This design was run with a modified .lib file in place of the original IHP SG13G2 PDK's. Gate delays, capacitances and power were changed (see the excerpt below), so these are not the results of the original IHP SG13G2. The PDK's .lef, .gds and wire RC files are unchanged.

**src/rtl/bk_pkg.sv**
```systemverilog
// bk_pkg: shared width and tree-depth constants for the Brent-Kung adder
package bk_pkg;
    localparam int WIDTH  = 64;
    localparam int LEVELS = 6;
    localparam int STAGES = 2 * LEVELS - 1;
endpackage

```
**src/rtl/bk_black_cell.sv**
```systemverilog
// bk_black_cell: prefix operator combining a high (G, P) group with the adjacent low group
module bk_black_cell (
    input  logic g_hi,
    input  logic p_hi,
    input  logic g_lo,
    input  logic p_lo,
    output logic g,
    output logic p
);
    assign g = g_hi | (p_hi & g_lo);
    assign p = p_hi & p_lo;
endmodule

```
**src/rtl/brent_kung_adder.sv**
```systemverilog
// brent_kung_adder: registered 64-bit adder with carry-in, carries from a Brent-Kung prefix tree
module brent_kung_adder
    import bk_pkg::*;
(
    input  logic clk,
    input  logic rst_n,
    input  logic A_1,  A_2,  A_3,  A_4,  A_5,  A_6,  A_7,  A_8,
    input  logic A_9,  A_10, A_11, A_12, A_13, A_14, A_15, A_16,
    input  logic A_17, A_18, A_19, A_20, A_21, A_22, A_23, A_24,
    input  logic A_25, A_26, A_27, A_28, A_29, A_30, A_31, A_32,
    input  logic A_33, A_34, A_35, A_36, A_37, A_38, A_39, A_40,
    input  logic A_41, A_42, A_43, A_44, A_45, A_46, A_47, A_48,
    input  logic A_49, A_50, A_51, A_52, A_53, A_54, A_55, A_56,
    input  logic A_57, A_58, A_59, A_60, A_61, A_62, A_63, A_64,
    input  logic B_1,  B_2,  B_3,  B_4,  B_5,  B_6,  B_7,  B_8,
    input  logic B_9,  B_10, B_11, B_12, B_13, B_14, B_15, B_16,
    input  logic B_17, B_18, B_19, B_20, B_21, B_22, B_23, B_24,
    input  logic B_25, B_26, B_27, B_28, B_29, B_30, B_31, B_32,
    input  logic B_33, B_34, B_35, B_36, B_37, B_38, B_39, B_40,
    input  logic B_41, B_42, B_43, B_44, B_45, B_46, B_47, B_48,
    input  logic B_49, B_50, B_51, B_52, B_53, B_54, B_55, B_56,
    input  logic B_57, B_58, B_59, B_60, B_61, B_62, B_63, B_64,
    input  logic C_0,
    output logic S_1,  S_2,  S_3,  S_4,  S_5,  S_6,  S_7,  S_8,
    output logic S_9,  S_10, S_11, S_12, S_13, S_14, S_15, S_16,
    output logic S_17, S_18, S_19, S_20, S_21, S_22, S_23, S_24,
    output logic S_25, S_26, S_27, S_28, S_29, S_30, S_31, S_32,
    output logic S_33, S_34, S_35, S_36, S_37, S_38, S_39, S_40,
    output logic S_41, S_42, S_43, S_44, S_45, S_46, S_47, S_48,
    output logic S_49, S_50, S_51, S_52, S_53, S_54, S_55, S_56,
    output logic S_57, S_58, S_59, S_60, S_61, S_62, S_63, S_64,
    output logic C_out
);
    logic [WIDTH-1:0] a_v, b_v, s_d, s_q;
    logic             c_out_d, c_out_q;
    logic [WIDTH:0]   g [0:STAGES];
    logic [WIDTH:0]   p [0:STAGES];
    logic             unused_p;

    assign a_v = {A_64, A_63, A_62, A_61, A_60, A_59, A_58, A_57,
                  A_56, A_55, A_54, A_53, A_52, A_51, A_50, A_49,
                  A_48, A_47, A_46, A_45, A_44, A_43, A_42, A_41,
                  A_40, A_39, A_38, A_37, A_36, A_35, A_34, A_33,
                  A_32, A_31, A_30, A_29, A_28, A_27, A_26, A_25,
                  A_24, A_23, A_22, A_21, A_20, A_19, A_18, A_17,
                  A_16, A_15, A_14, A_13, A_12, A_11, A_10, A_9,
                  A_8,  A_7,  A_6,  A_5,  A_4,  A_3,  A_2,  A_1};
    assign b_v = {B_64, B_63, B_62, B_61, B_60, B_59, B_58, B_57,
                  B_56, B_55, B_54, B_53, B_52, B_51, B_50, B_49,
                  B_48, B_47, B_46, B_45, B_44, B_43, B_42, B_41,
                  B_40, B_39, B_38, B_37, B_36, B_35, B_34, B_33,
                  B_32, B_31, B_30, B_29, B_28, B_27, B_26, B_25,
                  B_24, B_23, B_22, B_21, B_20, B_19, B_18, B_17,
                  B_16, B_15, B_14, B_13, B_12, B_11, B_10, B_9,
                  B_8,  B_7,  B_6,  B_5,  B_4,  B_3,  B_2,  B_1};
    assign {S_64, S_63, S_62, S_61, S_60, S_59, S_58, S_57,
            S_56, S_55, S_54, S_53, S_52, S_51, S_50, S_49,
            S_48, S_47, S_46, S_45, S_44, S_43, S_42, S_41,
            S_40, S_39, S_38, S_37, S_36, S_35, S_34, S_33,
            S_32, S_31, S_30, S_29, S_28, S_27, S_26, S_25,
            S_24, S_23, S_22, S_21, S_20, S_19, S_18, S_17,
            S_16, S_15, S_14, S_13, S_12, S_11, S_10, S_9,
            S_8,  S_7,  S_6,  S_5,  S_4,  S_3,  S_2,  S_1} = s_q;
    assign C_out = c_out_q;

    // Position 0 carries the carry-in as a pure generate.
    assign g[0] = {a_v & b_v, C_0};
    assign p[0] = {a_v ^ b_v, 1'b0};

    // Stages 1..LEVELS reduce with span 2^s; the remaining stages fill in the gaps at halving distances.
    for (genvar s = 1; s <= STAGES; s++) begin : g_stage
        localparam int  D  = (s <= LEVELS) ? (1 << (s - 1)) : (1 << (STAGES - s));
        localparam bit  UP = (s <= LEVELS);
        for (genvar i = 0; i <= WIDTH; i++) begin : g_node
            if (UP ? ((i + 1) % (2 * D) == 0) : (i >= 2 * D && (i + 1) % (2 * D) == D)) begin : g_cell
                bk_black_cell u_cell (
                    .g_hi(g[s-1][i]),
                    .p_hi(p[s-1][i]),
                    .g_lo(g[s-1][i-D]),
                    .p_lo(p[s-1][i-D]),
                    .g   (g[s][i]),
                    .p   (p[s][i])
                );
            end else begin : g_pass
                assign g[s][i] = g[s-1][i];
                assign p[s][i] = p[s-1][i];
            end
        end
    end

    // Every final group spans down to position 0, so its propagate is never consumed.
    assign unused_p = ^p[STAGES];

    // Sum bit k uses the carry into k, which is the group generate of everything below it.
    always_comb begin
        s_d     = p[0][WIDTH:1] ^ g[STAGES][WIDTH-1:0];
        c_out_d = g[STAGES][WIDTH];
    end

    // Output register, cleared asynchronously.
    always_ff @(posedge clk or negedge rst_n) begin
        if (!rst_n) begin
            s_q     <= '0;
            c_out_q <= 1'b0;
        end else begin
            s_q     <= s_d;
            c_out_q <= c_out_d;
        end
    end
endmodule

```
**config.mk**
```make
export PLATFORM = ihp-sg13g2
export DESIGN_NAME = brent_kung_adder
export DESIGN_NICKNAME = d
export VERILOG_FILES = /design/src/rtl/bk_pkg.sv /design/src/rtl/bk_black_cell.sv /design/src/rtl/brent_kung_adder.sv
export SDC_FILE = /design/constraint.sdc
export NUM_CORES = 1
export LEC_CHECK = 0
export ABC_AREA = 1
export BUFFER_PORTS_ARGS = -buffer_cell sg13g2_buf_4
export CAP_MARGIN = 0
export CORE_ASPECT_RATIO = 1.25
export CORE_MARGIN = 20
export CORE_UTILIZATION = 40
export DETAILED_ROUTE_END_ITERATION = 10
export GPL_TIMING_DRIVEN = 0
export LIB_FILES = /design/modified/sg13g2_stdcell_typ_1p20V_25C.lib
export PLACE_DENSITY = 0.7
export SYNTH_ARGS = -nofsm -noshare
export SYNTH_HDL_FRONTEND = slang
export SYNTH_SLANG_ARGS = --single-unit
```
**constraint.sdc**
```tcl
create_clock -name clk -period 4.8 [get_ports clk]
set_clock_uncertainty 0.15 [all_clocks]
set_input_delay 0.24 -clock clk [delete_from_list [all_inputs] [get_ports clk]]
set_output_delay 0.24 -clock clk [all_outputs]
set_load 0.05 [all_outputs]
```
**ihp-sg13g2_excerpts/config.mk**
```make
# Some lines of ihp-sg13g2/config.mk
# The design's config.mk overrides what is set with ?=.
export DONT_USE_CELLS += \
sg13g2_lgcp_1 \
sg13g2_sighold \
sg13g2_slgcp_1 \
sg13g2_dfrbp_2
export MIN_ROUTING_LAYER    ?= Metal2
export MAX_ROUTING_LAYER    ?= Metal5
```
**ihp-sg13g2_excerpts/tech.lef**
```lef
# Some lines of ihp-sg13g2/lef/sg13g2_tech.lef
LAYER Metal1
  TYPE ROUTING ;
  DIRECTION HORIZONTAL ;
  PITCH 0.42 ;
  WIDTH 0.16 ;
END Metal1
LAYER Metal2
  TYPE ROUTING ;
  DIRECTION VERTICAL ;
  PITCH 0.48 ;
  WIDTH 0.20 ;
END Metal2
LAYER Metal3
  TYPE ROUTING ;
  DIRECTION HORIZONTAL ;
  PITCH 0.42 ;
  WIDTH 0.20 ;
END Metal3
LAYER Metal4
  TYPE ROUTING ;
  DIRECTION VERTICAL ;
  PITCH 0.48 ;
  WIDTH 0.20 ;
END Metal4
LAYER Metal5
  TYPE ROUTING ;
  DIRECTION HORIZONTAL ;
  PITCH 0.42 ;
  WIDTH 0.20 ;
END Metal5
# Some lines of ihp-sg13g2/lef/sg13g2_stdcell.lef
SITE CoreSite
  CLASS CORE ;
  SIZE 0.48 BY 3.78 ;
END CoreSite
```
**ihp-sg13g2_excerpts/setRC.tcl**
```tcl
# Some lines of ihp-sg13g2/setRC.tcl
# kohm/um and pF/um, for estimates until the routed wires are extracted.
set_layer_rc -layer Metal2 -resistance 2.53519E-03 -capacitance 1.69121E-04
set_layer_rc -layer Metal3 -resistance 1.54329E-03 -capacitance 1.82832E-04
set_layer_rc -layer Metal4 -resistance 6.31424E-04 -capacitance 1.66454E-04
set_layer_rc -layer Metal5 -resistance 6.84051E-04 -capacitance 8.57431E-05
set_wire_rc -signal -resistance 2.07259E-03 -capacitance 1.73072E-04
set_wire_rc -clock -resistance 2.48603E-03 -capacitance 1.44812E-04
```
**ihp-sg13g2_excerpts/modified/cells.lib**
```liberty
/* modified .lib (not the original values) */
/* An excerpt, not the whole library; the values are the modified ones that the flow read. It holds,
   for a selection of cell families, the type with the most instances after synthesis of run 1. Some
   cells of the worst setup path after synthesis of run 1 are included. Some of that path's arcs
   have their delay table, with only the index points near the path's slews and loads. Further
   tables are examples, with their first few index points only. Other cells, attributes and tables
   are omitted. */
/* /design/modified/sg13g2_stdcell_typ_1p20V_25C.lib (modified) */
library (sg13g2_stdcell_typ_1p20V_25C) {
  delay_model : table_lookup;
  capacitive_load_unit (1,pf);
  leakage_power_unit : "1pW";
  time_unit : "1ns";
  voltage_unit : "1V";
  input_threshold_pct_fall : 50;
  input_threshold_pct_rise : 50;
  nom_voltage : 1.2;
  output_threshold_pct_fall : 50;
  output_threshold_pct_rise : 50;
  slew_lower_threshold_pct_fall : 20;
  slew_lower_threshold_pct_rise : 20;
  slew_upper_threshold_pct_fall : 80;
  slew_upper_threshold_pct_rise : 80;
  power_lut_template (POWER_7x7ds1) {
    variable_1 : input_transition_time;
    variable_2 : total_output_net_capacitance;
  }
  lu_table_template (TIMING_DELAY_7x7ds1) {
    variable_1 : input_net_transition;
    variable_2 : total_output_net_capacitance;
  }
  power_lut_template (passive_POWER_7x1ds1) {
    variable_1 : input_transition_time;
  }
  cell (sg13g2_a21oi_1) {
    area : 9.072;
    cell_leakage_power : 174.005;
    pin (Y) {
      direction : "output";
      function : "!((A1*A2)+B1)";
      max_capacitance : 0.3;
      timing () {
        related_pin : "A1";
        timing_sense : negative_unate;
        timing_type : combinational;
        cell_rise (TIMING_DELAY_7x7ds1) {
          index_1 ("0.0186, 0.0966");
          index_2 ("0.001, 0.0234, 0.039");
          values ( \
            "0.073649, 0.280564, 0.421916", \
            "0.114057, 0.331524, 0.473542" \
          );
        }
      }
    }
    pin (A1) {
      direction : "input";
      capacitance : 0.00213988;
    }
    pin (A2) {
      direction : "input";
      capacitance : 0.00216514;
    }
    pin (B1) {
      direction : "input";
      capacitance : 0.00204359;
    }
  }
  cell (sg13g2_and2_1) {
    area : 9.072;
    cell_leakage_power : 363.29;
    pin (X) {
      direction : "output";
      function : "(A*B)";
      max_capacitance : 0.3;
      timing () {
        related_pin : "A";
        timing_sense : positive_unate;
        timing_type : combinational;
        cell_rise (TIMING_DELAY_7x7ds1) {
          index_1 ("0.0186, 0.0966");
          index_2 ("0.001, 0.0234");
          values ( \
            "0.121987, 0.248551", \
            "0.181216, 0.309571" \
          );
        }
      }
    }
    pin (A) {
      direction : "input";
      capacitance : 0.00183064;
    }
    pin (B) {
      direction : "input";
      capacitance : 0.00182601;
    }
  }
  cell (sg13g2_dfrbpq_1) {
    area : 48.9888;
    cell_leakage_power : 1225.24;
    pin (Q) {
      direction : "output";
      function : "IQ";
      max_capacitance : 0.3;
      timing () {
        related_pin : "CLK";
        timing_sense : non_unate;
        timing_type : rising_edge;
        cell_rise (TIMING_DELAY_7x7ds1) {
          index_1 ("0.0186, 0.0966");
          index_2 ("0.001, 0.0234");
          values ( \
            "0.237594, 0.336765", \
            "0.294702, 0.394747" \
          );
        }
      }
    }
    pin (CLK) {
      direction : "input";
      capacitance : 0.00246502;
      internal_power () {
        rise_power (passive_POWER_7x1ds1) {
          index_1 ("0.0186, 0.0966, 0.174");
          values ( \
            "0.0129248, 0.0124728, 0.0125037" \
          );
        }
      }
    }
    pin (D) {
      direction : "input";
      capacitance : 0.00126346;
    }
    pin (RESET_B) {
      direction : "input";
      capacitance : 0.00452713;
    }
    ff (IQ,IQN) {
      clear : "RESET_B'";
      clocked_on : "CLK";
      next_state : "D";
    }
  }
  cell (sg13g2_inv_1) {
    area : 5.4432;
    cell_leakage_power : 130.417;
    pin (Y) {
      direction : "output";
      function : "!(A)";
      max_capacitance : 0.3;
    }
    pin (A) {
      direction : "input";
      capacitance : 0.00215059;
    }
  }
  cell (sg13g2_inv_2) {
    area : 7.2576;
    pin (Y) {
      direction : "output";
      function : "!(A)";
      max_capacitance : 0.6;
      timing () {
        related_pin : "A";
        timing_sense : negative_unate;
        timing_type : combinational;
        cell_fall (TIMING_DELAY_7x7ds1) {
          index_1 ("0.0186, 0.0966, 0.174, 0.3294");
          index_2 ("0.001, 0.0468, 0.078");
          values ( \
            "0.0173028, 0.0716669, 0.106156", \
            "0.0342181, 0.117249, 0.15504", \
            "0.0429622, 0.15119, 0.195612", \
            "0.0539328, 0.201876, 0.259013" \
          );
        }
      }
    }
    pin (A) {
      direction : "input";
      capacitance : 0.00425616;
    }
  }
  cell (sg13g2_nand2_1) {
    area : 7.2576;
    cell_leakage_power : 142.992;
    pin (Y) {
      direction : "output";
      function : "!(A*B)";
      max_capacitance : 0.3;
      timing () {
        related_pin : "A";
        timing_sense : negative_unate;
        timing_type : combinational;
        cell_rise (TIMING_DELAY_7x7ds1) {
          index_1 ("0.0186, 0.0966");
          index_2 ("0.001, 0.0234, 0.039");
          values ( \
            "0.0361216, 0.138108, 0.206853", \
            "0.0694919, 0.205926, 0.277123" \
          );
        }
      }
    }
    pin (A) {
      direction : "input";
      capacitance : 0.00253962;
    }
    pin (B) {
      direction : "input";
      capacitance : 0.00262075;
    }
  }
  cell (sg13g2_nor2_1) {
    area : 7.2576;
    cell_leakage_power : 210.626;
    pin (Y) {
      direction : "output";
      function : "!(A+B)";
      max_capacitance : 0.3;
      timing () {
        related_pin : "B";
        timing_sense : negative_unate;
        timing_type : combinational;
        cell_rise (TIMING_DELAY_7x7ds1) {
          index_1 ("0.0186, 0.0966");
          index_2 ("0.001, 0.0234, 0.039");
          values ( \
            "0.0393425, 0.186351, 0.286354", \
            "0.0647333, 0.225539, 0.325653" \
          );
        }
      }
      internal_power () {
        related_pin : "B";
        rise_power (POWER_7x7ds1) {
          index_1 ("0.0186, 0.0966");
          index_2 ("0.001, 0.0234");
          values ( \
            "0.0015888, 0.00188597", \
            "0.00152947, 0.00170581" \
          );
        }
      }
    }
    pin (A) {
      direction : "input";
      capacitance : 0.0026758;
    }
    pin (B) {
      direction : "input";
      capacitance : 0.00256877;
    }
  }
  cell (sg13g2_nor2b_1) {
    area : 9.072;
    pin (Y) {
      direction : "output";
      function : "!(A+!B_N)";
      max_capacitance : 0.3;
      timing () {
        related_pin : "B_N";
        timing_sense : positive_unate;
        timing_type : combinational;
        cell_fall (TIMING_DELAY_7x7ds1) {
          index_1 ("0.0186, 0.0966, 0.174");
          index_2 ("0.001, 0.0234, 0.039");
          values ( \
            "0.0654109, 0.12534, 0.164186", \
            "0.102479, 0.163719, 0.202652", \
            "0.12549, 0.187819, 0.226824" \
          );
        }
      }
    }
    pin (A) {
      direction : "input";
      capacitance : 0.00257266;
    }
    pin (B_N) {
      direction : "input";
      capacitance : 0.00199402;
    }
  }
  cell (sg13g2_nor2b_2) {
    area : 12.7008;
    pin (Y) {
      direction : "output";
      function : "!(A+!B_N)";
      max_capacitance : 0.6;
      timing () {
        related_pin : "A";
        timing_sense : negative_unate;
        timing_type : combinational;
        cell_fall (TIMING_DELAY_7x7ds1) {
          index_1 ("0.0186, 0.0966, 0.174");
          index_2 ("0.001, 0.0468, 0.078");
          values ( \
            "0.0222579, 0.0845952, 0.124643", \
            "0.043618, 0.135877, 0.179183", \
            "0.0548576, 0.174442, 0.22505" \
          );
        }
      }
    }
    pin (A) {
      direction : "input";
      capacitance : 0.00499105;
    }
    pin (B_N) {
      direction : "input";
      capacitance : 0.00235881;
    }
  }
  cell (sg13g2_nor3_2) {
    area : 16.3296;
    pin (Y) {
      direction : "output";
      function : "!(A+B+C)";
      max_capacitance : 0.6;
      timing () {
        related_pin : "C";
        timing_sense : negative_unate;
        timing_type : combinational;
        cell_rise (TIMING_DELAY_7x7ds1) {
          index_1 ("0.0186, 0.0966");
          index_2 ("0.001, 0.0468, 0.078");
          values ( \
            "0.0513907, 0.281414, 0.433742", \
            "0.0771754, 0.313951, 0.467076" \
          );
        }
      }
    }
    pin (A) {
      direction : "input";
      capacitance : 0.00506853;
    }
    pin (B) {
      direction : "input";
      capacitance : 0.00506158;
    }
    pin (C) {
      direction : "input";
      capacitance : 0.00490323;
    }
  }
  cell (sg13g2_o21ai_1) {
    area : 9.072;
    cell_leakage_power : 282.407;
    pin (Y) {
      direction : "output";
      function : "!((A1+A2)*B1)";
      max_capacitance : 0.3;
      timing () {
        related_pin : "A1";
        timing_sense : negative_unate;
        timing_type : combinational;
        cell_rise (TIMING_DELAY_7x7ds1) {
          index_1 ("0.0186, 0.0966");
          index_2 ("0.001, 0.0234, 0.039");
          values ( \
            "0.0655047, 0.219154, 0.324364", \
            "0.0934413, 0.250911, 0.356399" \
          );
        }
      }
    }
    pin (A1) {
      direction : "input";
      capacitance : 0.00330412;
    }
    pin (A2) {
      direction : "input";
      capacitance : 0.00327379;
    }
    pin (B1) {
      direction : "input";
      capacitance : 0.00314544;
    }
  }
  cell (sg13g2_or2_1) {
    area : 9.072;
    cell_leakage_power : 287.238;
    pin (X) {
      direction : "output";
      function : "(A+B)";
      max_capacitance : 0.3;
      timing () {
        related_pin : "A";
        timing_sense : positive_unate;
        timing_type : combinational;
        cell_rise (TIMING_DELAY_7x7ds1) {
          index_1 ("0.0186, 0.0966");
          index_2 ("0.001, 0.0234, 0.039");
          values ( \
            "0.062567, 0.135799, 0.184009", \
            "0.103819, 0.177631, 0.225901" \
          );
        }
      }
    }
    pin (A) {
      direction : "input";
      capacitance : 0.00172812;
    }
    pin (B) {
      direction : "input";
      capacitance : 0.00160798;
    }
  }
  cell (sg13g2_xnor2_1) {
    area : 14.5152;
    cell_leakage_power : 434.33;
    pin (Y) {
      direction : "output";
      function : "!(A^B)";
      max_capacitance : 0.3;
      timing () {
        related_pin : "A";
        timing_sense : non_unate;
        timing_type : combinational;
        cell_rise (TIMING_DELAY_7x7ds1) {
          index_1 ("0.0186, 0.0966, 0.174");
          index_2 ("0.001, 0.0234");
          values ( \
            "0.100633, 0.344868", \
            "0.151585, 0.404379", \
            "0.183237, 0.455779" \
          );
        }
      }
      internal_power () {
        related_pin : "B";
        rise_power (POWER_7x7ds1) {
          index_1 ("0.0186, 0.0966, 0.174");
          index_2 ("0.001, 0.0234");
          values ( \
            "0.00779557, 0.00776317", \
            "0.00746512, 0.00761962", \
            "0.00747059, 0.00763328" \
          );
        }
      }
    }
    pin (A) {
      direction : "input";
      capacitance : 0.00399147;
    }
    pin (B) {
      direction : "input";
      capacitance : 0.0036127;
    }
  }
}
```
The following results are with the modified .lib, not the original.
Cells and area after synthesis of run 1, for the excerpt's cell types
{"lib_cell": "nor2_1", "count": 126, "total_area_um2": 914.5}
{"lib_cell": "dfrbpq_1", "count": 65, "total_area_um2": 3184.3}
{"lib_cell": "inv_1", "count": 52, "total_area_um2": 283.0}
{"lib_cell": "xnor2_1", "count": 49, "total_area_um2": 711.2}
{"lib_cell": "nand2_1", "count": 43, "total_area_um2": 312.1}
{"lib_cell": "nor2b_1", "count": 34, "total_area_um2": 308.4}
{"lib_cell": "nor2b_2", "count": 28, "total_area_um2": 355.6}
{"lib_cell": "and2_1", "count": 28, "total_area_um2": 254.0}
{"lib_cell": "nor3_2", "count": 26, "total_area_um2": 424.6}
{"lib_cell": "o21ai_1", "count": 24, "total_area_um2": 217.7}
{"lib_cell": "a21oi_1", "count": 9, "total_area_um2": 81.6}
{"lib_cell": "or2_1", "count": 1, "total_area_um2": 9.1}
{"lib_cell": "inv_2", "count": 1, "total_area_um2": 7.3}
{"lib_cell": "types not in the excerpt (8)", "count": 34, "total_area_um2": 453.6}
{"lib_cell": "total", "count": 520, "total_area_um2": 7517.1}

Slew, load and delay along the worst setup path after synthesis of run 1
Ideal clock, no wire load.
{"block": "synth_launch", "kind": "input -> register", "input_arrival_ns": 0.2400}
{"lib_cell": "nor2b_1", "arc": "B_N->Y", "edges": "fall->fall", "input_transition_ns": 0.0000, "fanout": 2, "load_pF": 0.0069, "arc_delay_ns": 0.0723, "t_out_ns": 0.3123}
{"lib_cell": "nor2_2", "arc": "B->Y", "edges": "fall->rise", "input_transition_ns": 0.0388, "fanout": 2, "load_pF": 0.0050, "arc_delay_ns": 0.0548, "t_out_ns": 0.3671}
{"lib_cell": "nor2b_2", "arc": "B_N->Y", "edges": "rise->rise", "input_transition_ns": 0.0472, "fanout": 2, "load_pF": 0.0078, "arc_delay_ns": 0.1249, "t_out_ns": 0.4919}
{"lib_cell": "nor2b_2", "arc": "A->Y", "edges": "rise->fall", "input_transition_ns": 0.0581, "fanout": 2, "load_pF": 0.0084, "arc_delay_ns": 0.0457, "t_out_ns": 0.5376}
{"lib_cell": "nor2b_2", "arc": "A->Y", "edges": "fall->rise", "input_transition_ns": 0.0346, "fanout": 1, "load_pF": 0.0051, "arc_delay_ns": 0.0527, "t_out_ns": 0.5903}
{"lib_cell": "nor2b_2", "arc": "A->Y", "edges": "rise->fall", "input_transition_ns": 0.0472, "fanout": 2, "load_pF": 0.0084, "arc_delay_ns": 0.0420, "t_out_ns": 0.6323}
{"lib_cell": "nor2b_2", "arc": "A->Y", "edges": "fall->rise", "input_transition_ns": 0.0348, "fanout": 1, "load_pF": 0.0051, "arc_delay_ns": 0.0528, "t_out_ns": 0.6851}
{"lib_cell": "nor2b_2", "arc": "A->Y", "edges": "rise->fall", "input_transition_ns": 0.0472, "fanout": 2, "load_pF": 0.0084, "arc_delay_ns": 0.0420, "t_out_ns": 0.7271}
{"lib_cell": "nor2b_2", "arc": "A->Y", "edges": "fall->rise", "input_transition_ns": 0.0348, "fanout": 1, "load_pF": 0.0051, "arc_delay_ns": 0.0528, "t_out_ns": 0.7799}
{"lib_cell": "nor2b_2", "arc": "A->Y", "edges": "rise->fall", "input_transition_ns": 0.0472, "fanout": 2, "load_pF": 0.0084, "arc_delay_ns": 0.0420, "t_out_ns": 0.8219}
{"lib_cell": "nor2b_2", "arc": "A->Y", "edges": "fall->rise", "input_transition_ns": 0.0348, "fanout": 2, "load_pF": 0.0077, "arc_delay_ns": 0.0614, "t_out_ns": 0.8833}
{"lib_cell": "nor3_2", "arc": "C->Y", "edges": "rise->fall", "input_transition_ns": 0.0580, "fanout": 2, "load_pF": 0.0078, "arc_delay_ns": 0.0473, "t_out_ns": 0.9306}
{"lib_cell": "[... 40 more ...]"}
{"lib_cell": "nor3_2", "arc": "C->Y", "edges": "fall->rise", "input_transition_ns": 0.0444, "fanout": 4, "load_pF": 0.0117, "arc_delay_ns": 0.1143, "t_out_ns": 3.8585}
{"lib_cell": "inv_2", "arc": "A->Y", "edges": "rise->fall", "input_transition_ns": 0.1268, "fanout": 2, "load_pF": 0.0072, "arc_delay_ns": 0.0502, "t_out_ns": 3.9087}
{"lib_cell": "nor4_2", "arc": "D->Y", "edges": "fall->rise", "input_transition_ns": 0.0349, "fanout": 1, "load_pF": 0.0051, "arc_delay_ns": 0.1026, "t_out_ns": 4.0112}
{"lib_cell": "nor2b_2", "arc": "A->Y", "edges": "rise->fall", "input_transition_ns": 0.1228, "fanout": 4, "load_pF": 0.0133, "arc_delay_ns": 0.0746, "t_out_ns": 4.0859}
{"lib_cell": "nor4_2", "arc": "D->Y", "edges": "fall->rise", "input_transition_ns": 0.0521, "fanout": 2, "load_pF": 0.0078, "arc_delay_ns": 0.1263, "t_out_ns": 4.2122}
{"lib_cell": "nor2b_2", "arc": "A->Y", "edges": "rise->fall", "input_transition_ns": 0.1586, "fanout": 2, "load_pF": 0.0063, "arc_delay_ns": 0.0658, "t_out_ns": 4.2779}
{"lib_cell": "nor4_2", "arc": "D->Y", "edges": "fall->rise", "input_transition_ns": 0.0461, "fanout": 3, "load_pF": 0.0077, "arc_delay_ns": 0.1236, "t_out_ns": 4.4015}
{"lib_cell": "nor2b_2", "arc": "B_N->Y", "edges": "rise->rise", "input_transition_ns": 0.1429, "fanout": 2, "load_pF": 0.0045, "arc_delay_ns": 0.1576, "t_out_ns": 4.5591}
{"lib_cell": "and2_1", "arc": "A->X", "edges": "rise->rise", "input_transition_ns": 0.0565, "fanout": 2, "load_pF": 0.0052, "arc_delay_ns": 0.1750, "t_out_ns": 4.7341}
{"lib_cell": "nor2_1", "arc": "B->Y", "edges": "rise->fall", "input_transition_ns": 0.0667, "fanout": 2, "load_pF": 0.0056, "arc_delay_ns": 0.0542, "t_out_ns": 4.7882}
{"lib_cell": "nor2_1", "arc": "B->Y", "edges": "fall->rise", "input_transition_ns": 0.0376, "fanout": 1, "load_pF": 0.0026, "arc_delay_ns": 0.0565, "t_out_ns": 4.8447}
{"lib_cell": "nor2_1", "arc": "B->Y", "edges": "rise->fall", "input_transition_ns": 0.0492, "fanout": 1, "load_pF": 0.0013, "arc_delay_ns": 0.0344, "t_out_ns": 4.8792}
{"block": "synth_path_end", "arrival_ns": 4.8792, "t_required_ns": 4.4643, "setup_slack_ns": -0.4148}

The following results are with the modified .lib, not the original.
==> results.ini, run 1 <==
[grt]
grt_overflow=0
antenna_found_initial=0
grt_pass1_vias=4822
track_usage_pct=10.0
grt_pass1_wl_um=34400
grt_max_degree=17

[clock_network]
tritoncts=built
htree_levels=4
cts.sinks=65
cts_buffers=17
cts_buffer_depth=2
clkTransAtPathRegs_ns=0.04
root_buffer=buf_8

[job]
maxCapViolations=0

[layout]
layout-drive-gt1-share_pct=35.0
fillers=795
area_growth_pct=71.9
layoutNonFillerInstCount=928
seq_area_um2=3180
utilization_pct=71.6
antennaDiodeCount=0
nets=1046
multi_input_area_um2=4140

[yosys]
synthCells=520
synth_area_leaders=dfrbpq_1 (42%), nor2_1 (12%), xnor2_1 (9.5%)
ys.flop_type=dfrbpq_1
yosysTopAreaCell=dfrbpq_1
synth-seq-area-share_pct=42.4
synth_top_area_share_pct=42.4
syn_nets=651
synth_area_per_cell_um2=14.5
syn_area_um2=7520
yosysUniqueCellTypes=21
yosysWarnings=1
ys_seq_elements=65

[setup_path]
cp_max_fo=2
critPathArrivalTime_ns=6.32
cp_common_cell=buf_1
start_kind=primary input
crit_path_end_kind=flop
cp_slowest_cell=xor2_1
worstPathRequired_ns=4.83
worstSetupPathType=primary input to flop
setup.worst_path.start=A_1
slowest_delay_ns=0.26
cp-endpoint=s_q[18]

[timing]
hold_viol=0
drv_slew=0
setup_viol=33
relSlewSlack_pct=86.0
fin_crit_ns=6.29
drv_fanout=1
worstMarginPinSlew_ns=0.350
setup_slack_ns=-1.49
fmax_mhz=159
finalCritPeriodShare_pct=131
rsz0062_at_grt=yes

[floorplan]
initial_utilization_pct=41.7
rows=39
die_x_um=163
tapCellCount=0
coreArea_um2=18000
die_h_um=193
die-area_um2=31400
io_pins=196

[power_and_ir_drop]
intPower_mw=2.01
powerDensity_nw_per_um2=198
clock_power_share_pct=35.6
power_mw=2.56
pwr-share-seq_pct=39.2
vdd_drop_max_uv=4370
netSwitchingFraction_pct=21.5
p_switching_mw=0.549
comb_power_share_pct=25.2
power_leakage_nw=791

[placement]
place_inst=725
place_congestion=0.551
pre_cts_slack_ns=-1.28
portBuffers=195
hpwl_um=15100

[drt]
ant_nets=0
wire_per_inst_um=25.8
drc=0
drt-initial-drc-count=235
drt-total-wl_um=24000
vias_per_cell=5.23
vias=4853
dr.pass1.iters=4

[hold_path]
hold_class=primary input to flop

[outcome]
outcome=finished with violations
failed_checks=max-fanout violations, negative setup slack

==> cells in the mapped netlist (3+ instances only) <==
| cell | n |
|---|---|
| nor2b_2 | 28 |
| nor2b_1 | 34 |
| dfrbpq_1 | 65 |
| and2_1 | 28 |
| o21ai_1 | 24 |
| nor2_1 | 126 |
| nor4_2 | 3 |
| nor3_2 | 26 |
| a21oi_1 | 9 |
| inv_1 | 52 |
| xor2_1 | 16 |
| nand2_1 | 43 |
| xnor2_1 | 49 |
| nor3_1 | 7 |
==> worst min path at each step <==
| stage | startpoint | endpoint | slack, ns | depth (start not counted) |
|---|---|---|---|---|
| final | A_1 | s_q[0] | 0.08 | 4 |
| after global routing | A_1 | s_q[0] | 0.08 | 4 |
| after CTS | B_1 | s_q[0] | 0.06 | 4 |
| after detailed placement | A_64 | C_out | 0.32 | 3 |
| after global placement | A_64 | C_out | 0.32 | 3 |
| after floorplan | A_64 | C_out | 0.22 | 2 |
==> layer usage <==
metal	up-vias	wire length, um	track usage, %
Metal1	2480	-	-
Metal2	2150	13500	27.2
Metal3	221	8620	13.0
Metal4	2	1880	1.82
Metal5	-	0	0
==> cell type report <==
class	instances	share of cell area (%)
timing repair buffer	376	33.5
multi-input combinational	402	32.1
inverter	53	2.30
sequential	65	24.6
clock buffer	32	7.48
==> placed cells by master, fill, tap and decap left out, types with 2 or more instances in the layout <==
cell	Yosys	final
buf_4	0	206
buf_1	0	168
nor2_1	126	112
dfrbpq_1	65	65
inv_1	52	50
xnor2_1	49	49
nand2_1	43	43
nor2b_2	28	34
nor2b_1	34	28
and2_1	28	28
nor3_2	26	27
o21ai_1	24	24
buf_16	0	18
nor2_2	2	16
xor2_1	16	16
buf_8	0	7
nor3_1	7	6
buf_2	0	6
a21oi_1	9	5
a21oi_2	0	4
nor4_2	3	3
dlygate4sd3_1	0	3
nor4_1	2	2
inv_2	1	2
a221oi_1	2	2
==> worst max-delay path: cells and delay by family <==
family                    cells  cell delay, ns
AOI/OAI and AO/OA             1            0.08
xor gates and xnor gates      1            0.26
buffers and inverters        40            3.60
and+or+nand+nor              27            2.11
==> kinds of logic after synthesis <==
family | Yosys count | synth area share [%]
xor gates and xnor gates | 65 | 12.6
AOI/OAI and AO/OA | 35 | 4.37
and+or+nand+nor | 302 | 36.9
buffers and inverters | 53 | 3.86
DFF | 65 | 42.4
==> power groups by stage <==
| stage | logic, mW | clock network (mW) | registers (mW) |
|---|---|---|---|
| detailed placement | 0.541 | 0 | 1.01 |
| floorplan | 0.128 | 0 | 1.17 |
| global placement | 0.531 | 0 | 1.01 |
| finish | 0.644 | 0.911 | 1.00 |
| global route | 0.690 | 0.946 | 1.01 |
| CTS | 0.608 | 0.914 | 1.00 |
==> what timing repair did <==
| item | in CTS | in global routing |
|---|---|---|
| hold buffers | 3 | 0 |
| gates resized for setup | 12 | 32 |
| setup buffers | 168 | 66 |
| pin swaps | 6 | 12 |
| endpoints found under the setup margin | 25 | 35 |
| endpoints found under the hold margin | 2 | 0 |
==> flip-flops by register name, summed over array words and instances (netlist names) <==
name and flops:
C_out 1, s_q 64
==> per-stage QoR <==
stage	TNS, ns	hold WS [ns]	cell area, um2
detailed placement	-23.63	0.324	10400
global placement	-18.59	0.323	10400
CTS	-7.48	0.0628	12700
floorplan	-3.98	0.222	7530
finish	-27.12	0.0755	12900
global route	-43.08	0.0771	12900
(Power assumes the default switching activity.)
==> run 2: changes to the inputs <==
--- a/config.mk
+++ b/config.mk
@@ -8,13 +8,15 @@
 export ABC_AREA = 1
 export BUFFER_PORTS_ARGS = -buffer_cell sg13g2_buf_4
 export CAP_MARGIN = 0
+export CELL_PAD_IN_SITES_DETAIL_PLACEMENT = 1
+export CELL_PAD_IN_SITES_GLOBAL_PLACEMENT = 2
 export CORE_ASPECT_RATIO = 1.25
 export CORE_MARGIN = 20
-export CORE_UTILIZATION = 40
+export CORE_UTILIZATION = 27
 export DETAILED_ROUTE_END_ITERATION = 10
 export GPL_TIMING_DRIVEN = 0
 export LIB_FILES = /design/modified/sg13g2_stdcell_typ_1p20V_25C.lib
-export PLACE_DENSITY = 0.7
+export PLACE_DENSITY_LB_ADDON = 0.1
 export SYNTH_ARGS = -nofsm -noshare
 export SYNTH_HDL_FRONTEND = slang
 export SYNTH_SLANG_ARGS = --single-unit
The following results are with the modified .lib, not the original.
==> run 2 against run 1 <==
  * Via count down 11%
  * Clock-buffer cell count did not move
  * Power fell by 0.52%
  * Largest power group unchanged
  * Utilization down 25 points
  * Critical path depth shrank 1
  * The flow still finishes with violations (max-fanout violations, negative setup slack)
  * Worst hold slack worse by 0.0019 ns
  * Die area rose by 36%
  * Clock power increased by 1%
  * Global-route usage is 2.9 points lower
  * Sequential share of layout area grew 0.39 points
  * Combinational power fell by 3.1%
  * Setup slack improved by 0.15 ns
==> results.ini, run 2 (synthesis results as in run 1) <==
[placement]
place_congestion=0.564  ; was 0.551
hpwl_um=16800  ; was 15100 um
portBuffers=195  ; unchanged
pre_cts_slack_ns=-1.41  ; was -1.28 ns
place_inst=726  ; was 725

[drt]
vias=4318  ; was 4853
drt-initial-drc-count=171  ; was 235
ant_nets=0  ; unchanged
wire_per_inst_um=25.5  ; was 25.8 um
drt-total-wl_um=22700  ; was 24000 um
dr.pass1.iters=4  ; unchanged
drc=0  ; unchanged
vias_per_cell=4.85  ; was 5.23

[setup_path]
worstSetupPathType=primary input to flop  ; unchanged
cp-endpoint=s_q[28]  ; was s_q[18]
start_kind=primary input  ; unchanged
critPathArrivalTime_ns=6.13  ; was 6.32 ns
cp_slowest_cell=xnor2_1  ; was xor2_1
slowest_delay_ns=0.17  ; was 0.26 ns
cp_common_cell=buf_1  ; unchanged
worstPathRequired_ns=4.79  ; was 4.83 ns
cp_max_fo=2  ; unchanged
crit_path_end_kind=flop  ; unchanged
setup.worst_path.start=A_1  ; unchanged

[clock_network]
root_buffer=buf_8  ; unchanged
cts_buffer_depth=2  ; unchanged
cts.sinks=65  ; unchanged
cts_buffers=17  ; unchanged
htree_levels=4  ; unchanged
tritoncts=built  ; unchanged
clkTransAtPathRegs_ns=0.04  ; about the same

[layout]
layout_commonest_cell=buf_4  ; unchanged
area_growth_pct=69.2  ; was 71.9%
nets=1008  ; was 1046
layout-drive-gt1-share_pct=37.3  ; was 35.0%
layoutNonFillerInstCount=890  ; was 928
largest-register=s_q  ; unchanged
utilization_pct=47.1  ; was 71.6%
largest_register_ffs=64  ; unchanged
final_cell_mix=buf_4 (205), buf_1 (127), nor2_1 (111)  ; was buf_4 (206), buf_1 (168), nor2_1 (112)
antennaDiodeCount=0  ; unchanged
seq_area_um2=3180  ; unchanged
fillers=1921  ; was 795
multi_input_area_um2=4170  ; was 4140 um2

[power_and_ir_drop]
vdd_drop_max_uv=3410  ; was 4370 uV
power_leakage_nw=1570  ; was 791 nW
powerDensity_nw_per_um2=200  ; was 198 nW/um2
power_mw=2.54  ; was 2.56 mW

[floorplan]
die-area_um2=42900  ; was 31400 um2
die_x_um=189  ; was 163 um
tapCellCount=0  ; unchanged
rows=48  ; was 39
initial_utilization_pct=27.8  ; was 41.7%
die_h_um=227  ; was 193 um
io_pins=196  ; unchanged
coreArea_um2=27000  ; was 18000 um2

[grt]
grt_pass1_vias=4593  ; was 4822
grt_max_degree=17  ; unchanged
track_usage_pct=7.07  ; was 10.0%
antenna_found_initial=0  ; unchanged
grt_pass1_wl_um=33400  ; was 34400 um
grt_overflow=0  ; unchanged

[timing]
setup_slack_ns=-1.34  ; was -1.49 ns
finalCritPeriodShare_pct=128  ; was 131%
setup_viol=32  ; was 33
hold_viol=0  ; unchanged
drv_slew=0  ; unchanged
fmax_mhz=163  ; was 159 MHz
relSlewSlack_pct=83.0  ; was 86.0%
rsz0062_at_grt=yes  ; unchanged
drv_fanout=1  ; unchanged
worstMarginPinSlew_ns=0.427  ; was 0.350 ns
fin_crit_ns=6.14  ; was 6.29 ns

[hold_path]
hold_class=primary input to flop  ; unchanged
min_from=B_1  ; was A_1

[outcome]
failed_checks=max-fanout violations, negative setup slack  ; unchanged
outcome=finished with violations  ; unchanged

[job]
maxCapViolations=0  ; unchanged

-- run 2: worst max-delay path, delay by kind of cell --
kind | cells | cell delay, ns
xor gates and xnor gates | 1 | 0.17
buffers and inverters | 27 | 2.48
and+or+nand+nor | 39 | 3.11
AOI/OAI and AO/OA | 1 | 0.10
-- run 2: stage by stage --
stage | TNS, ns | instance area (um2) | hold WS (ns)
floorplan | -3.98 | 7530 | 0.222
global route | -44.32 | 12700 | 0.0618
finish | -27.30 | 12700 | 0.0735
detailed placement | -26.53 | 10400 | 0.336
global placement | -22.68 | 10400 | 0.327
CTS | -15.77 | 12600 | 0.0575
-- run 2: worst min-delay path by stage --
| stage | to | slack [ns] | cells after the start |
|---|---|---|---|
| 6_report | s_q[0] | 0.07 | 4 |
| 5_1_grt | s_q[0] | 0.06 | 4 |
| 4_1_cts | s_q[0] | 0.06 | 4 |
| 3_5_place_dp | C_out | 0.34 | 3 |
| 3_3_place_gp | C_out | 0.33 | 3 |
| 2_1_floorplan | C_out | 0.22 | 2 |
-- run 2: final cells by class --
type	count	share of cell area [%]
clock buffer	32	7.60
timing repair buffer	338	32.3
sequential	65	25.0
multi-input combinational	402	32.8
inverter	53	2.34
-- run 2: per-layer routing --
metal	vias up	GRT usage [%]	routed length, um
Metal1	2399	-	-
Metal2	1874	19.0	13100
Metal3	41	10.1	9200
Metal4	4	0.301	352
Metal5	-	0	3
-- run 2: what timing repair did --
item                       4_1_cts  5_1_grt
setup endpoints to repair       25       31
setup buffers                  134       57
gates resized for setup         21       38
hold endpoints to repair         2        0
hold buffers                     3        0
pin swaps                       20       38
-- run 2: report_power, final --
part / internal, mW / switching (mW)
combinational: 0.297 / 0.327
sequential: 0.983 / 0.0160
clock: 0.721 / 0.198
total: 2.00 / 0.541
==> run 3: changes to the inputs <==
--- a/config.mk
+++ b/config.mk
@@ -17,6 +17,7 @@
 export GPL_TIMING_DRIVEN = 0
 export LIB_FILES = /design/modified/sg13g2_stdcell_typ_1p20V_25C.lib
 export PLACE_DENSITY_LB_ADDON = 0.1
+export SKIP_LAST_GASP = 1
 export SYNTH_ARGS = -nofsm -noshare
 export SYNTH_HDL_FRONTEND = slang
 export SYNTH_SLANG_ARGS = --single-unit
The following results are with the modified .lib, not the original.
==> run 3 against run 2 <==
  * The flow still finishes with violations (max-fanout violations, negative setup slack)
  * Design area is 0.29% lower
  * Sequential cell count stayed put
  * Sequential power about the same
  * Critical path type unchanged
  * Critical endpoint unchanged
  * Largest power group unchanged
  * Highest routed layer unchanged
==> results.ini, run 3 (synthesis results as in run 1) <==
[outcome]
outcome=finished with violations  ; unchanged
failed_checks=max-fanout violations, negative setup slack  ; unchanged

[timing]
drv_fanout=1  ; unchanged
rsz0062_at_grt=yes  ; unchanged
setup_viol=32  ; unchanged
relSlewSlack_pct=82.9  ; was 83.0%
drv_slew=0  ; unchanged
hold_viol=0  ; unchanged
finalSetupTns_ns=-27.40  ; was -27.30 ns
finalCritPeriodShare_pct=128  ; about the same
worst_hold_slack_ns=0.0825  ; was 0.0735 ns
fin_crit_ns=6.13  ; was 6.14 ns
setup_slack_ns=-1.33  ; was -1.34 ns
worstMarginPinSlew_ns=0.428  ; was 0.427 ns
fmax_mhz=163  ; about the same

[setup_path]
critPathBufInv=27  ; unchanged
setup.worst_path.start=A_1  ; unchanged
cp_max_fo=2  ; unchanged
worstSetupPathType=primary input to flop  ; unchanged
cp-endpoint=s_q[28]  ; unchanged
slowest_delay_ns=0.18  ; was 0.17 ns
start_kind=primary input  ; unchanged
critPathTopFamily=simple AND/OR/NAND/NOR gates  ; unchanged
cp_common_cell=buf_1  ; unchanged
worstPathRequired_ns=4.78  ; was 4.79 ns
cp_slowest_cell=xnor2_1  ; unchanged
critical_path_cell_count=68  ; unchanged
critPathArrivalTime_ns=6.11  ; was 6.13 ns
crit_path_end_kind=flop  ; unchanged

[layout]
final_cell_mix=buf_4 (205), buf_1 (128), nor2_1 (111)  ; was buf_4 (205), buf_1 (127), nor2_1 (111)
layout_commonest_cell=buf_4  ; unchanged
nets=1007  ; was 1008
fillers=1924  ; was 1921
largest_register_ffs=64  ; unchanged
antennaDiodeCount=0  ; unchanged
layoutNonFillerInstCount=889  ; was 890
largest-register=s_q  ; unchanged
postLayoutCellArea_um2=12700  ; about the same
utilization_pct=47.0  ; was 47.1%
layout-drive-gt1-share_pct=37.1  ; was 37.3%
area_growth_pct=68.7  ; was 69.2%

[drt]
metal2Wirelength_um=12800  ; was 13100 um
drt-total-wl_um=22400  ; was 22700 um
drt-initial-drc-count=185  ; was 171
vias_per_cell=4.84  ; was 4.85
vias=4305  ; was 4318
drc=0  ; unchanged
wire_per_inst_um=25.3  ; was 25.5 um
wl_metal4_um=494  ; was 352 um
dr.pass1.iters=4  ; unchanged
ant_nets=0  ; unchanged
wl_metal3_um=9140  ; was 9200 um

[floorplan]
tapCellCount=0  ; unchanged
rows=48  ; unchanged
initial_utilization_pct=27.8  ; unchanged
io_pins=196  ; unchanged
die_h_um=227  ; unchanged
coreArea_um2=27000  ; unchanged
die-area_um2=42900  ; unchanged
die_x_um=189  ; unchanged

[placement]
placed_area_um2=10400  ; unchanged
place_inst=726  ; unchanged
place_congestion=0.564  ; unchanged
portBuffers=195  ; unchanged
hpwl_um=16800  ; unchanged

[clock_network]
cts_buffer_depth=2  ; unchanged
tritoncts=built  ; unchanged
htree_levels=4  ; unchanged
root_buffer=buf_8  ; unchanged
cts_buffers=17  ; unchanged
cts.sinks=65  ; unchanged
clkTransAtPathRegs_ns=0.04  ; about the same

[grt]
antenna_found_initial=0  ; unchanged
grt_overflow=0  ; unchanged
grt_pass1_wl_um=33200  ; was 33400 um
grt_pass1_vias=4589  ; was 4593
track_usage_pct=7.04  ; was 7.07%
grt_max_degree=17  ; unchanged

[job]
maxCapViolations=0  ; unchanged

[power_and_ir_drop]
powerDensity_nw_per_um2=200  ; about the same
vdd_drop_max_uv=3430  ; was 3410 uV
power_leakage_nw=1570  ; about the same

[hold_path]
min_from=B_1  ; unchanged
hold_class=primary input to flop  ; unchanged

[run 3: worst min-delay path by stage]
stage | endpoint | cells after the start | slack [ns]
final | s_q[0] | 4 | 0.08
after global routing | s_q[0] | 4 | 0.06
after CTS | s_q[0] | 3 | 0.0007
after detailed placement | C_out | 3 | 0.34
after global placement | C_out | 3 | 0.33
after floorplan | C_out | 2 | 0.22
[run 3: timing repair]
item | CTS | global route
hold endpoints to repair | 1 | 1
setup buffers | 134 | 57
pin swaps | 18 | 39
setup endpoints to repair | 25 | 31
gates resized for setup | 11 | 43
hold buffers | 2 | 1
[run 3: power breakdown]
| group | switching (mW) | internal (mW) |
|---|---|---|
| Clock | 0.198 | 0.721 |
| Combinational | 0.325 | 0.295 |
| Sequential | 0.0157 | 0.983 |
| Total | 0.539 | 2.00 |
[run 3: routing by layer]
metal	share of wire [%]	global-route usage, %	vias to the layer above
Metal1	-	-	2396
Metal2	57	18.9	1869
Metal3	41	10.1	38
Metal4	2.2	0.301	2
Metal5	0.0045	0	-
[run 3: per-stage QoR]
step	total power, mW	setup slack, ns
2_1_floorplan	1.30	-0.415
3_3_place_gp	1.54	-1.24
4_1_cts	2.54	-0.893
3_5_place_dp	1.56	-1.41
5_1_grt	2.63	-1.80
6_report	2.54	-1.33
[run 3: area by class of cell]
| class | instances | area, um2 | share of cell area [%] |
|---|---|---|---|
| Inverter | 53 | 294 | 2.32 |
| Multi-Input combinational cell | 402 | 4170 | 32.9 |
| Sequential cell | 65 | 3180 | 25.1 |
| Clock buffer | 32 | 967 | 7.63 |
| Timing Repair Buffer | 337 | 4070 | 32.1 |
